==> config.mk <==
export PLATFORM = ihp-sg13g2
export DESIGN_NAME = shiftr_rotr_seq4
export DESIGN_NICKNAME = d
export VERILOG_FILES = /design/src/rtl/shiftr_rotr_seq4.sv
export SDC_FILE = /design/constraint.sdc
export NUM_CORES = 1
export LEC_CHECK = 0
export BUFFER_PORTS_ARGS = -buffer_cell sg13g2_buf_4
export CAP_MARGIN = 40
export CORE_AREA = 17 17 80 83
export CTS_BUF_LIST = sg13g2_buf_4 sg13g2_buf_8
export CTS_CLUSTER_SIZE = 5
export DETAILED_ROUTE_END_ITERATION = 10
export DIE_AREA = 0 0 97 100
export HOLD_SLACK_MARGIN = 0.06
export PLACE_DENSITY = 0.57
export SETUP_SLACK_MARGIN = 0.15
export SYNTH_ARGS = -nofsm -noshare
export SYNTH_HDL_FRONTEND = slang
export SYNTH_SLANG_ARGS = --single-unit
==> constraint.sdc <==
create_clock -name clk -period 2.5 [get_ports clk]
set_input_delay 0.25 -clock clk [delete_from_list [all_inputs] [get_ports clk]]
set_output_delay 0.25 -clock clk [all_outputs]
set_load 0.02 [all_outputs]
==> src/rtl/shiftr_rotr_seq4.sv <==
// Sequential 4-bit shift-right / rotate-right engine: one bit position per clock,
// result held under a valid/ack handshake until consumed.
module shiftr_rotr_seq4 (
    input  logic       clk,
    input  logic       rst,
    input  logic       start,
    input  logic [2:0] ctrl,
    input  logic [3:0] in,
    input  logic       out_ack,
    output logic       busy,
    output logic       out_valid,
    output logic [3:0] out
);

    typedef enum logic [1:0] {IDLE, SHIFT, HOLD} state_t;

    state_t     state;
    logic [3:0] shreg;
    logic [2:0] cnt;
    logic       rot;

    logic [2:0] dec_n;
    logic       dec_rot;

    // Opcode 100 is a full 4-position logical shift, which always yields zero.
    always_comb begin
        dec_n   = 3'd0;
        dec_rot = 1'b0;
        case (ctrl)
            3'b000: begin dec_n = 3'd0; dec_rot = 1'b0; end
            3'b001: begin dec_n = 3'd1; dec_rot = 1'b0; end
            3'b010: begin dec_n = 3'd2; dec_rot = 1'b0; end
            3'b011: begin dec_n = 3'd3; dec_rot = 1'b0; end
            3'b100: begin dec_n = 3'd4; dec_rot = 1'b0; end
            3'b101: begin dec_n = 3'd1; dec_rot = 1'b1; end
            3'b110: begin dec_n = 3'd2; dec_rot = 1'b1; end
            3'b111: begin dec_n = 3'd3; dec_rot = 1'b1; end
            default: begin dec_n = 3'd0; dec_rot = 1'b0; end
        endcase
    end

    always_ff @(posedge clk) begin
        if (rst) begin
            state     <= IDLE;
            shreg     <= '0;
            cnt       <= '0;
            rot       <= 1'b0;
            busy      <= 1'b0;
            out_valid <= 1'b0;
        end else begin
            case (state)
                IDLE: begin
                    if (start) begin
                        shreg <= in;
                        cnt   <= dec_n;
                        rot   <= dec_rot;
                        busy  <= 1'b1;
                        if (dec_n == 3'd0) begin
                            state     <= HOLD;
                            out_valid <= 1'b1;
                        end else begin
                            state <= SHIFT;
                        end
                    end
                end
                SHIFT: begin
                    shreg <= {(rot ? shreg[0] : 1'b0), shreg[3:1]};
                    cnt   <= cnt - 3'd1;
                    if (cnt == 3'd1) begin
                        state     <= HOLD;
                        out_valid <= 1'b1;
                    end
                end
                HOLD: begin
                    if (out_ack) begin
                        state     <= IDLE;
                        out_valid <= 1'b0;
                        busy      <= 1'b0;
                    end
                end
                default: begin
                    state     <= IDLE;
                    out_valid <= 1'b0;
                    busy      <= 1'b0;
                end
            endcase
        end
    end

    assign out = shreg;

endmodule

==> results.json, run 1 <==
{
  "synthXorXnorAreaFrac": 0,
  "power.internal_uw": 384,
  "hold_path.class": "in2reg",
  "crit_buf_inv": 0,
  "ys.flop_type": "dfrbpq_1",
  "yosysSeqAreaShare": 0.459,
  "port_buffers": 16,
  "rsz0062_at_grt": "no",
  "max_freq_mhz": 908,
  "grt_pass1_vias": 640,
  "grt_use_total": 0.0390,
  "die_x_um": 97,
  "n_fill_cell": 246,
  "cts-root-buf": "buf_4",
  "initial_core_util": 0.339,
  "finalWirelength_um": 2430,
  "vias": 630,
  "worstSetupPathType": "reg2reg",
  "p_per_area_nw_per_um2": 308,
  "yosysUniqueCellTypes": 23,
  "synthCells": 81,
  "hold_ws_ps": 217,
  "setup_ws_ps": 1400,
  "slowest_delay_ps": 340,
  "viasPerCell": 5.68,
  "syn_area_per_cell_um2": 15.8,
  "dp_hpwl_um": 1890,
  "worstPathCellList": "nand2b_2 > o21ai_1 > nor2_1 > nor3_1",
  "dp_slack_ps": 1340,
  "post-cts-setup-buffers": 0,
  "clock_latency_ps": 170,
  "gp_congestion": 0.511,
  "antenna_cells": 0,
  "grt_pass1_wl_um": 3910,
  "critPathLaunchType": "register",
  "r2r_slack_ps": 1400,
  "netlist_area_um2": 1280,
  "overflow": 0,
  "slew_headroom": 0.853,
  "antenna_found_initial": 0,
  "clock_path_buffers": 2,
  "switching_share": 0.221,
  "synth_top_cell_area_share": 0.459,
  "worst_slew_pin_slew_ps": 370,
  "comb_power_share": 0.209,
  "hold_path_startpoint": "rst",
  "synthTopCellsByArea": "dfrbpq_1 (46%), nor2_1 (7.4%), nor3_1 (6.4%)",
  "drv_fanout": 0,
  "worstPathArrival_ps": 1140,
  "h-tree-depth": 1,
  "leakagePower_uw": 0.141,
  "crit_path_max_fanout": 7,
  "crit_family": "simple AND/OR/NAND/NOR gates",
  "ir_drop_v": 0.00147,
  "grt.busiest_layer": "Metal2",
  "reg2reg_depth": 4,
  "p_sw_uw": 109,
  "dieArea_um2": 9700,
  "clk_pin_slew_worst_paths_ps": 50,
  "nWellTaps": 0,
  "first_iter_violations": 72,
  "fin_crit_ps": 1100,
  "ys_seq_elements": 12,
  "synth-compound-area-share": 0.160,
  "setup_tns_ps": 0,
  "grt_max_degree": 9,
  "period_share": 0.441,
  "drtAntennaViolNets": 0,
  "core_area_um2": 3770,
  "yosys.area_share.simple": 0.272,
  "synth_comb_area_leader": "simple AND/OR/NAND/NOR gates",
  "die_y_um": 100,
  "hold_buffers": 0,
  "ios": 17,
  "required_ps": 2540,
  "cap_violations": 0,
  "maxSlewViolCount": 0,
  "p_clk_frac": 0.178,
  "synth_common_cells": "nor2_1 (13), dfrbpq_1 (12), nor3_1 (9)",
  "yosysTopAreaCell": "dfrbpq_1",
  "drc": 0,
  "finalSetupViolCount": 0,
  "r2r_end": "state[1]",
  "dp_cells": 108,
  "ys_warn_count": 1,
  "drive_gt1_frac": 0.189,
  "use_metal2": 0.0970,
  "rr_startpoint": "state[1]",
  "numCtsBuffers": 3,
  "min_to": "cnt[2]",
  "cts.sinks": 12,
  "cts_resized": 0,
  "holdPathStages": 2,
  "clock_skew_ps": 1.84,
  "crit_slowest_cell": "o21ai_1",
  "synth_mux_area_frac": 0.0425,
  "grt_use_metal4": 0,
  "yosysMostFrequentCell": "nor2_1",
  "outcome": "complete, no violations",
  "use_metal3": 0.0638,
  "power_frac_seq": 0.613,
  "fin_cells": 111,
  "cts_tree": "built",
  "hold_violations": 0,
  "wl_per_cell_um": 21.9,
  "layout-area-overhead-vs-synth_pct": 24.6,
  "rows": 16,
  "first_pass_iters": 4,
  "final_util": 0.423,
  "cp-end-kind": "register",
  "layout.nets": 124
}
==> cell type report <==
type                            instances  area [µm²]  area share
Sequential cell                        12         588       0.368
Clock buffer                            3        43.5      0.0273
Inverter                                3        16.3      0.0102
Multi-Input combinational cell         62         608       0.381
Timing Repair Buffer                   19         254       0.159
Tie cell                               12        87.1      0.0545
==> how the worst max path moves through the flow <==
| stage | startpoint | endpoint | slack (ps) | cells after the start |
|---|---|---|---|---|
| 2_1_floorplan | state[1] | cnt[0] | 1540 | 5 |
| 5_1_grt | state[1] | cnt[0] | 1280 | 4 |
| 4_1_cts | state[1] | cnt[0] | 1400 | 4 |
| 3_3_place_gp | start | cnt[0] | 1330 | 5 |
| 6_report | state[1] | state[1] | 1400 | 4 |
| 3_5_place_dp | start | cnt[0] | 1340 | 5 |
==> metal layers <==
| metal | up-vias | wire length (µm) | share of wire |
|---|---|---|---|
| Metal1 | 347 | - | - |
| Metal2 | 268 | 1240 | 0.51 |
| Metal3 | 13 | 1100 | 0.45 |
| Metal4 | 2 | 85 | 0.035 |
| Metal5 | - | 12 | 0.0049 |
==> state kept, by name, indices dropped and copies added, names as in the netlist <==
register and count:
rot 1, busy 1, out_valid 1, out 4, state 2, cnt 3
==> kinds of logic after synthesis <==
kind of cell    after synthesis
flops                        12
compound gates               20
mux                           3
buf+inv                       6
other cells                   1
simple gates                 39
==> layout by cell type (no fill, tap or decap) <==
master    netlist  final
tiehi           1     12
nor3_1          9      9
buf_1           1      3
nand2_1         2      2
buf_4           0     19
and2_1          2      2
nand2b_1        2      2
a22oi_1         3      3
mux2_1          3      3
nor4_1          2      2
nor2b_1         3      3
o21ai_1         6      6
a21oi_1         7      7
a221oi_1        2      2
a21o_1          2      2
or2_1           1      1
nand3_1         1      1
nor2_1         13     13
inv_1           3      3
nand2b_2        2      2
and3_1          2      2
dfrbpq_1       12     12
==> power by group through the flow <==
stage	sequential [µW]	combinational (µW)	clock [µW]
floorplan	309	62.8	0
detailed placement	306	103	0
global placement	305	104	0
global route	304	115	99.4
CTS	302	104	93.4
finish	302	103	87.6
==> through the flow <==
stage,area (µm²),power [µW]
3_3_place_gp,1550,410
4_1_cts,1600,499
2_1_floorplan,1360,372
6_report,1600,492
3_5_place_dp,1550,408
5_1_grt,1600,518
(Power assumes the default switching activity.)
==> inputs of run 2 (changes only) <==
==> constraint.sdc (replaced) <==
create_clock -name clk -period 1.1 [get_ports clk]
set_input_delay 0.11 -clock clk [delete_from_list [all_inputs] [get_ports clk]]
set_output_delay 0.11 -clock clk [all_outputs]
set_load 0.02 [all_outputs]
==> run 2 against run 1 <==
Net effect: global-route usage is essentially flat; critical path depth grew 1; clock power grew 140%; critical endpoint is now cnt[0]; largest cell class unchanged; largest power group unchanged.
==> results.json, run 2 (same netlist as run 1, synthesis figures left out) <==
{
  "cts-root-buf": "buf_4",
  "outcome": "complete, no violations",
  "required_ps": 1140,
  "antenna_cells": 0,
  "grt_pass1_vias": 656,
  "p_per_area_nw_per_um2": 689,
  "worstPathArrival_ps": 910,
  "worstSetupPathType": "reg2reg",
  "drtAntennaViolNets": 0,
  "clock_latency_ps": 180,
  "layout.nets": 129,
  "overflow": 0,
  "dpl_cell_area_um2": 1560,
  "grt_max_degree": 8,
  "clock_skew_ps": 5.30,
  "drv_fanout": 0,
  "drive_gt1_frac": 0.256,
  "first_pass_iters": 4,
  "die_x_um": 97,
  "crit_path_max_fanout": 7,
  "nWellTaps": 0,
  "worst_slew_pin_slew_ps": 186,
  "finalSetupViolCount": 0,
  "leakagePower_uw": 0.138,
  "ios": 17,
  "cts_tree": "built",
  "r2r_slack_ps": 220,
  "slew_headroom": 0.926,
  "grt.busiest_layer": "Metal2",
  "h-tree-depth": 1,
  "rsz0062_at_grt": "no",
  "cap_violations": 0,
  "cp-end-kind": "register",
  "grt_use_total": 0.0389,
  "maxSlewViolCount": 0,
  "viasPerCell": 5.64,
  "grt_use_metal4": 0,
  "postLayoutCellArea_um2": 1670,
  "first_iter_violations": 65,
  "use_metal2": 0.0911,
  "setup_tns_ps": 0,
  "period_share": 0.799,
  "ir_drop_v": 0.00988,
  "final_cell_mix": "buf_4 (20), nor2_1 (13), tiehi (12), dfrbpq_1 (10), nor3_1 (9)",
  "wl_per_cell_um": 21.5,
  "grt_pass1_wl_um": 3990,
  "gp_congestion": 0.512,
  "critPathLaunchType": "register",
  "antenna_found_initial": 0,
  "use_metal3": 0.0676,
  "hold_path.class": "in2reg",
  "port_buffers": 16,
  "initial_core_util": 0.339,
  "layout-area-overhead-vs-synth_pct": 30.3,
  "largest_reg_flops": 4,
  "clock_path_buffers": 2,
  "rows": 16,
  "vias": 660,
  "numCtsBuffers": 3,
  "max_freq_mhz": 1140,
  "fin_crit_ps": 879,
  "hold_violations": 0,
  "final_util": 0.442,
  "clk_pin_slew_worst_paths_ps": 50,
  "finalWirelength_um": 2510,
  "dieArea_um2": 9700,
  "dp_hpwl_um": 1970,
  "layout_commonest_cell": "buf_4",
  "cts.sinks": 12,
  "hold_buffers": 0,
  "core_area_um2": 3770,
  "die_y_um": 100,
  "drc": 0
}
-- run 2: changes by cell type in the layout (fill, tap and decap cells not counted), sizes merged --
| cell | delta |
|---|---|
| buf | +5 |
| inv | +1 |
-- run 2: per-stage QoR --
step,power (µW),instances,hold slack (ps),setup WS [ps]
after global routing,1200,117,80.3,149
after CTS,1140,113,78.4,157
after floorplan,846,92,170,154
after global placement,934,109,271,150
final,1150,117,82.6,221
after detailed placement,933,109,270,142
-- run 2: path summary, 6_finish.rpt --
| check | start | to | cells past startpoint |
|---|---|---|---|
| setup / recovery | state[1] | cnt[0] | 5 |
| hold / removal | rst | rot | 2 |
| setup reg to reg | state[1] | cnt[0] | 5 |
| hold reg to reg | rot | rot | 2 |
-- run 2: report_power, final --
group | internal (µW) | switching (µW)
Sequential | 658 | 32.5
Combinational | 128 | 122
Clock | 104 | 106
Total | 890 | 260
-- run 2: worst max-delay path, cell delays in order (launching register included) --
cell      delay (ps)
dfrbpq_2         200
nand2b_2         130
o21ai_1          100
buf_2            130
nand2_1           60
a221oi_1         120
-- run 2: repair_timing --
action | 4_1_cts | 5_1_grt
resized for setup | 1 | 5
endpoints found under the setup margin | 2 | 8
cloned | 0 | 0
pin swaps | 0 | 2
setup buffers | 0 | 4
-- run 2: per-layer routing --
metal   wire (µm)  vias to the layer above
Metal5          0                        -
Metal4         23                        0
Metal3       1200                        6
Metal2       1290                      299
Metal1          -                      355
-- run 2: area by class of cell --
cell class                      count  area (µm²)
Tie cell                           12        87.1
Inverter                            3        18.1
Fill cell                         243        2100
Sequential cell                    12         591
Multi-Input combinational cell     62         619
Timing Repair Buffer               24         305
Clock buffer                        3        43.5
Clock inverter                      1        5.44
==> inputs of run 3 (changes only) <==
--- a/config.mk
+++ b/config.mk
@@ -13,7 +13,7 @@
 export DETAILED_ROUTE_END_ITERATION = 10
 export DIE_AREA = 0 0 97 100
 export HOLD_SLACK_MARGIN = 0.06
-export PLACE_DENSITY = 0.57
+export PLACE_DENSITY = 0.59
 export SETUP_SLACK_MARGIN = 0.15
 export SYNTH_ARGS = -nofsm -noshare
 export SYNTH_HDL_FRONTEND = slang
==> constraint.sdc (replaced) <==
create_clock -name clk -period 0.8 [get_ports clk]
set_input_delay 0.08 -clock clk [delete_from_list [all_inputs] [get_ports clk]]
set_output_delay 0.08 -clock clk [all_outputs]
set_load 0.02 [all_outputs]
==> run 3 against run 2 <==
Net effect: the flow now finishes with violations (setup timing); clock power is 30% higher; hold slack worse by 11 ps; clock-buffer cell count stayed put; critical path depth is 1 higher; critical path type unchanged; non-clock buffer count is 15 higher; design area is 10% higher; flip-flop and latch count stayed put; first-iteration DRC count is 31% higher.
==> results.json, run 3 (same netlist as run 1, synthesis figures left out) <==
{
  "maxSlewViolCount": 0,
  "crit_path_max_fanout": 5,
  "clk_pin_slew_worst_paths_ps": 40,
  "ios": 17,
  "rsz0062_at_grt": "yes",
  "numCtsBuffers": 3,
  "violations": "setup timing",
  "gp_congestion": 0.513,
  "cts_tree": "built",
  "required_ps": 840,
  "clock_path_buffers": 2,
  "p_clk_frac": 0.166,
  "clock_skew_ps": 1.27,
  "drive_gt1_frac": 0.288,
  "period_share": 1.10,
  "grt_pass1_vias": 739,
  "drc": 0,
  "p_sw_uw": 369,
  "max_freq_mhz": 1130,
  "drtAntennaViolNets": 0,
  "dp_slack_ps": -106,
  "worstSetupPathType": "reg2reg",
  "cap_violations": 0,
  "worstPathArrival_ps": 930,
  "worstPathCellList": "nand2b_2 > o21ai_1 > buf_2 > buf_1 > nor2_1 > nor3_2",
  "clock_latency_ps": 170,
  "r2r_slack_ps": -80,
  "hold_ws_ps": 71.6,
  "overflow": 0,
  "reg2reg_depth": 6,
  "vias": 672,
  "hold_violations": 0,
  "wl_metal4_um": 53,
  "metal3_length_um": 1150,
  "first_iter_violations": 85,
  "n_fill_cell": 242,
  "p_per_area_nw_per_um2": 891,
  "dieArea_um2": 9700,
  "finalWirelength_um": 2660,
  "die_x_um": 97,
  "hold_path.class": "in2reg",
  "crit_cells": 6,
  "finalSetupViolCount": 12,
  "holdPathStages": 2,
  "setup_ws_ps": -82.6,
  "ir_drop_v": 0.0130,
  "grt_max_degree": 8,
  "viasPerCell": 5.09,
  "final_util": 0.487,
  "port_buffers": 16,
  "final_cell_mix": "buf_4 (19), buf_1 (18), tiehi (12), nor2_1 (11), dfrbpq_1 (10)",
  "critPathLaunchType": "register",
  "power_frac_seq": 0.579,
  "nWellTaps": 0,
  "dp_hpwl_um": 2110,
  "layout-area-overhead-vs-synth_pct": 43.3,
  "min_to": "cnt[2]",
  "antenna_cells": 0,
  "rr_startpoint": "state[1]",
  "fin_crit_ps": 883,
  "core_area_um2": 3770,
  "setup_tns_ps": -682,
  "metal2_length_um": 1460,
  "r2r_end": "out[3]",
  "crit_family": "simple AND/OR/NAND/NOR gates",
  "cts.sinks": 12,
  "layout.nets": 144,
  "crit_slowest_cell": "dfrbpq_2",
  "leakagePower_uw": 0.128,
  "outcome": "finished, violations left",
  "h-tree-depth": 1,
  "die_y_um": 100,
  "grt_use_total": 0.0436,
  "first_pass_iters": 3,
  "wl_per_cell_um": 20.1,
  "cts-root-buf": "buf_4",
  "grt_pass1_wl_um": 4490,
  "initial_core_util": 0.339,
  "comb_power_share": 0.255,
  "power_uw": 1640,
  "slew_headroom": 0.914,
  "power.internal_uw": 1270,
  "worst_slew_pin_slew_ps": 216,
  "antenna_found_initial": 0,
  "crit_buf_inv": 2,
  "largest_reg_flops": 4,
  "rows": 16,
  "layout_commonest_cell": "buf_4",
  "slowest_delay_ps": 210,
  "cp-end-kind": "register",
  "hold_path_startpoint": "rst",
  "drv_fanout": 0,
  "switching_share": 0.226,
  "hold_buffers": 0
}
run 3: cell count changes in the layout (fill, tap and decap cells not counted), moves of 2 or more:
| cell | before | now |
|---|---|---|
| nor3_2 | 0 | 4 |
| buf_1 | 3 | 18 |
| nor2_2 | 0 | 2 |
| nor2_1 | 13 | 11 |
| nor3_1 | 9 | 5 |
run 3: per-layer routing:
layer	global-route usage	share of wire
Metal5	0	0
Metal4	0.000533	0.020
Metal3	0.0657	0.43
Metal2	0.116	0.55
run 3: power groups by stage:
stage,sequential [µW],combinational [µW],clock (µW)
3_3_place_gp,954,377,0
3_5_place_dp,957,377,0
2_1_floorplan,967,197,0
4_1_cts,948,407,286
6_report,947,417,272
5_1_grt,954,467,311
run 3: layout make-up:
type / count / area (µm²) / share of cell area
Multi-Input combinational cell: 62 / 670 / 0.365
Sequential cell: 12 / 591 / 0.322
Timing Repair Buffer: 39 / 423 / 0.230
Tie cell: 12 / 87.1 / 0.0474
Clock buffer: 3 / 43.5 / 0.0237
Inverter: 3 / 16.3 / 0.00889
Clock inverter: 1 / 5.44 / 0.00296
run 3: repair_timing:
item / 4_1_cts / 5_1_grt
setup buffers: 4 / 0
gates resized for setup: 7 / 4
setup endpoints to repair: 12 / 12
pin swaps: 9 / 4
run 3: worst register-to-register path, stage delays in order, from the launching register on:
cell and delay (ps):
dfrbpq_2 210, nand2b_2 120, o21ai_1 120, buf_2 120, buf_1 80, nor2_1 40
nor3_2 70
run 3: how the worst max path moves through the flow:
stage / startpoint / end / slack, ps
3_3_place_gp: state[0] / state[0] / -70
3_5_place_dp: state[1] / state[1] / -110
4_1_cts: state[1] / out[1] / -70
5_1_grt: state[1] / out[0] / -150
2_1_floorplan: state[1] / cnt[0] / -150
6_report: state[1] / out[3] / -80
run 3: through the flow:
step / instances / area [µm²]
finish: 132 / 1840
global route: 132 / 1840
detailed placement: 124 / 1700
CTS: 132 / 1810
floorplan: 92 / 1370
global placement: 124 / 1700
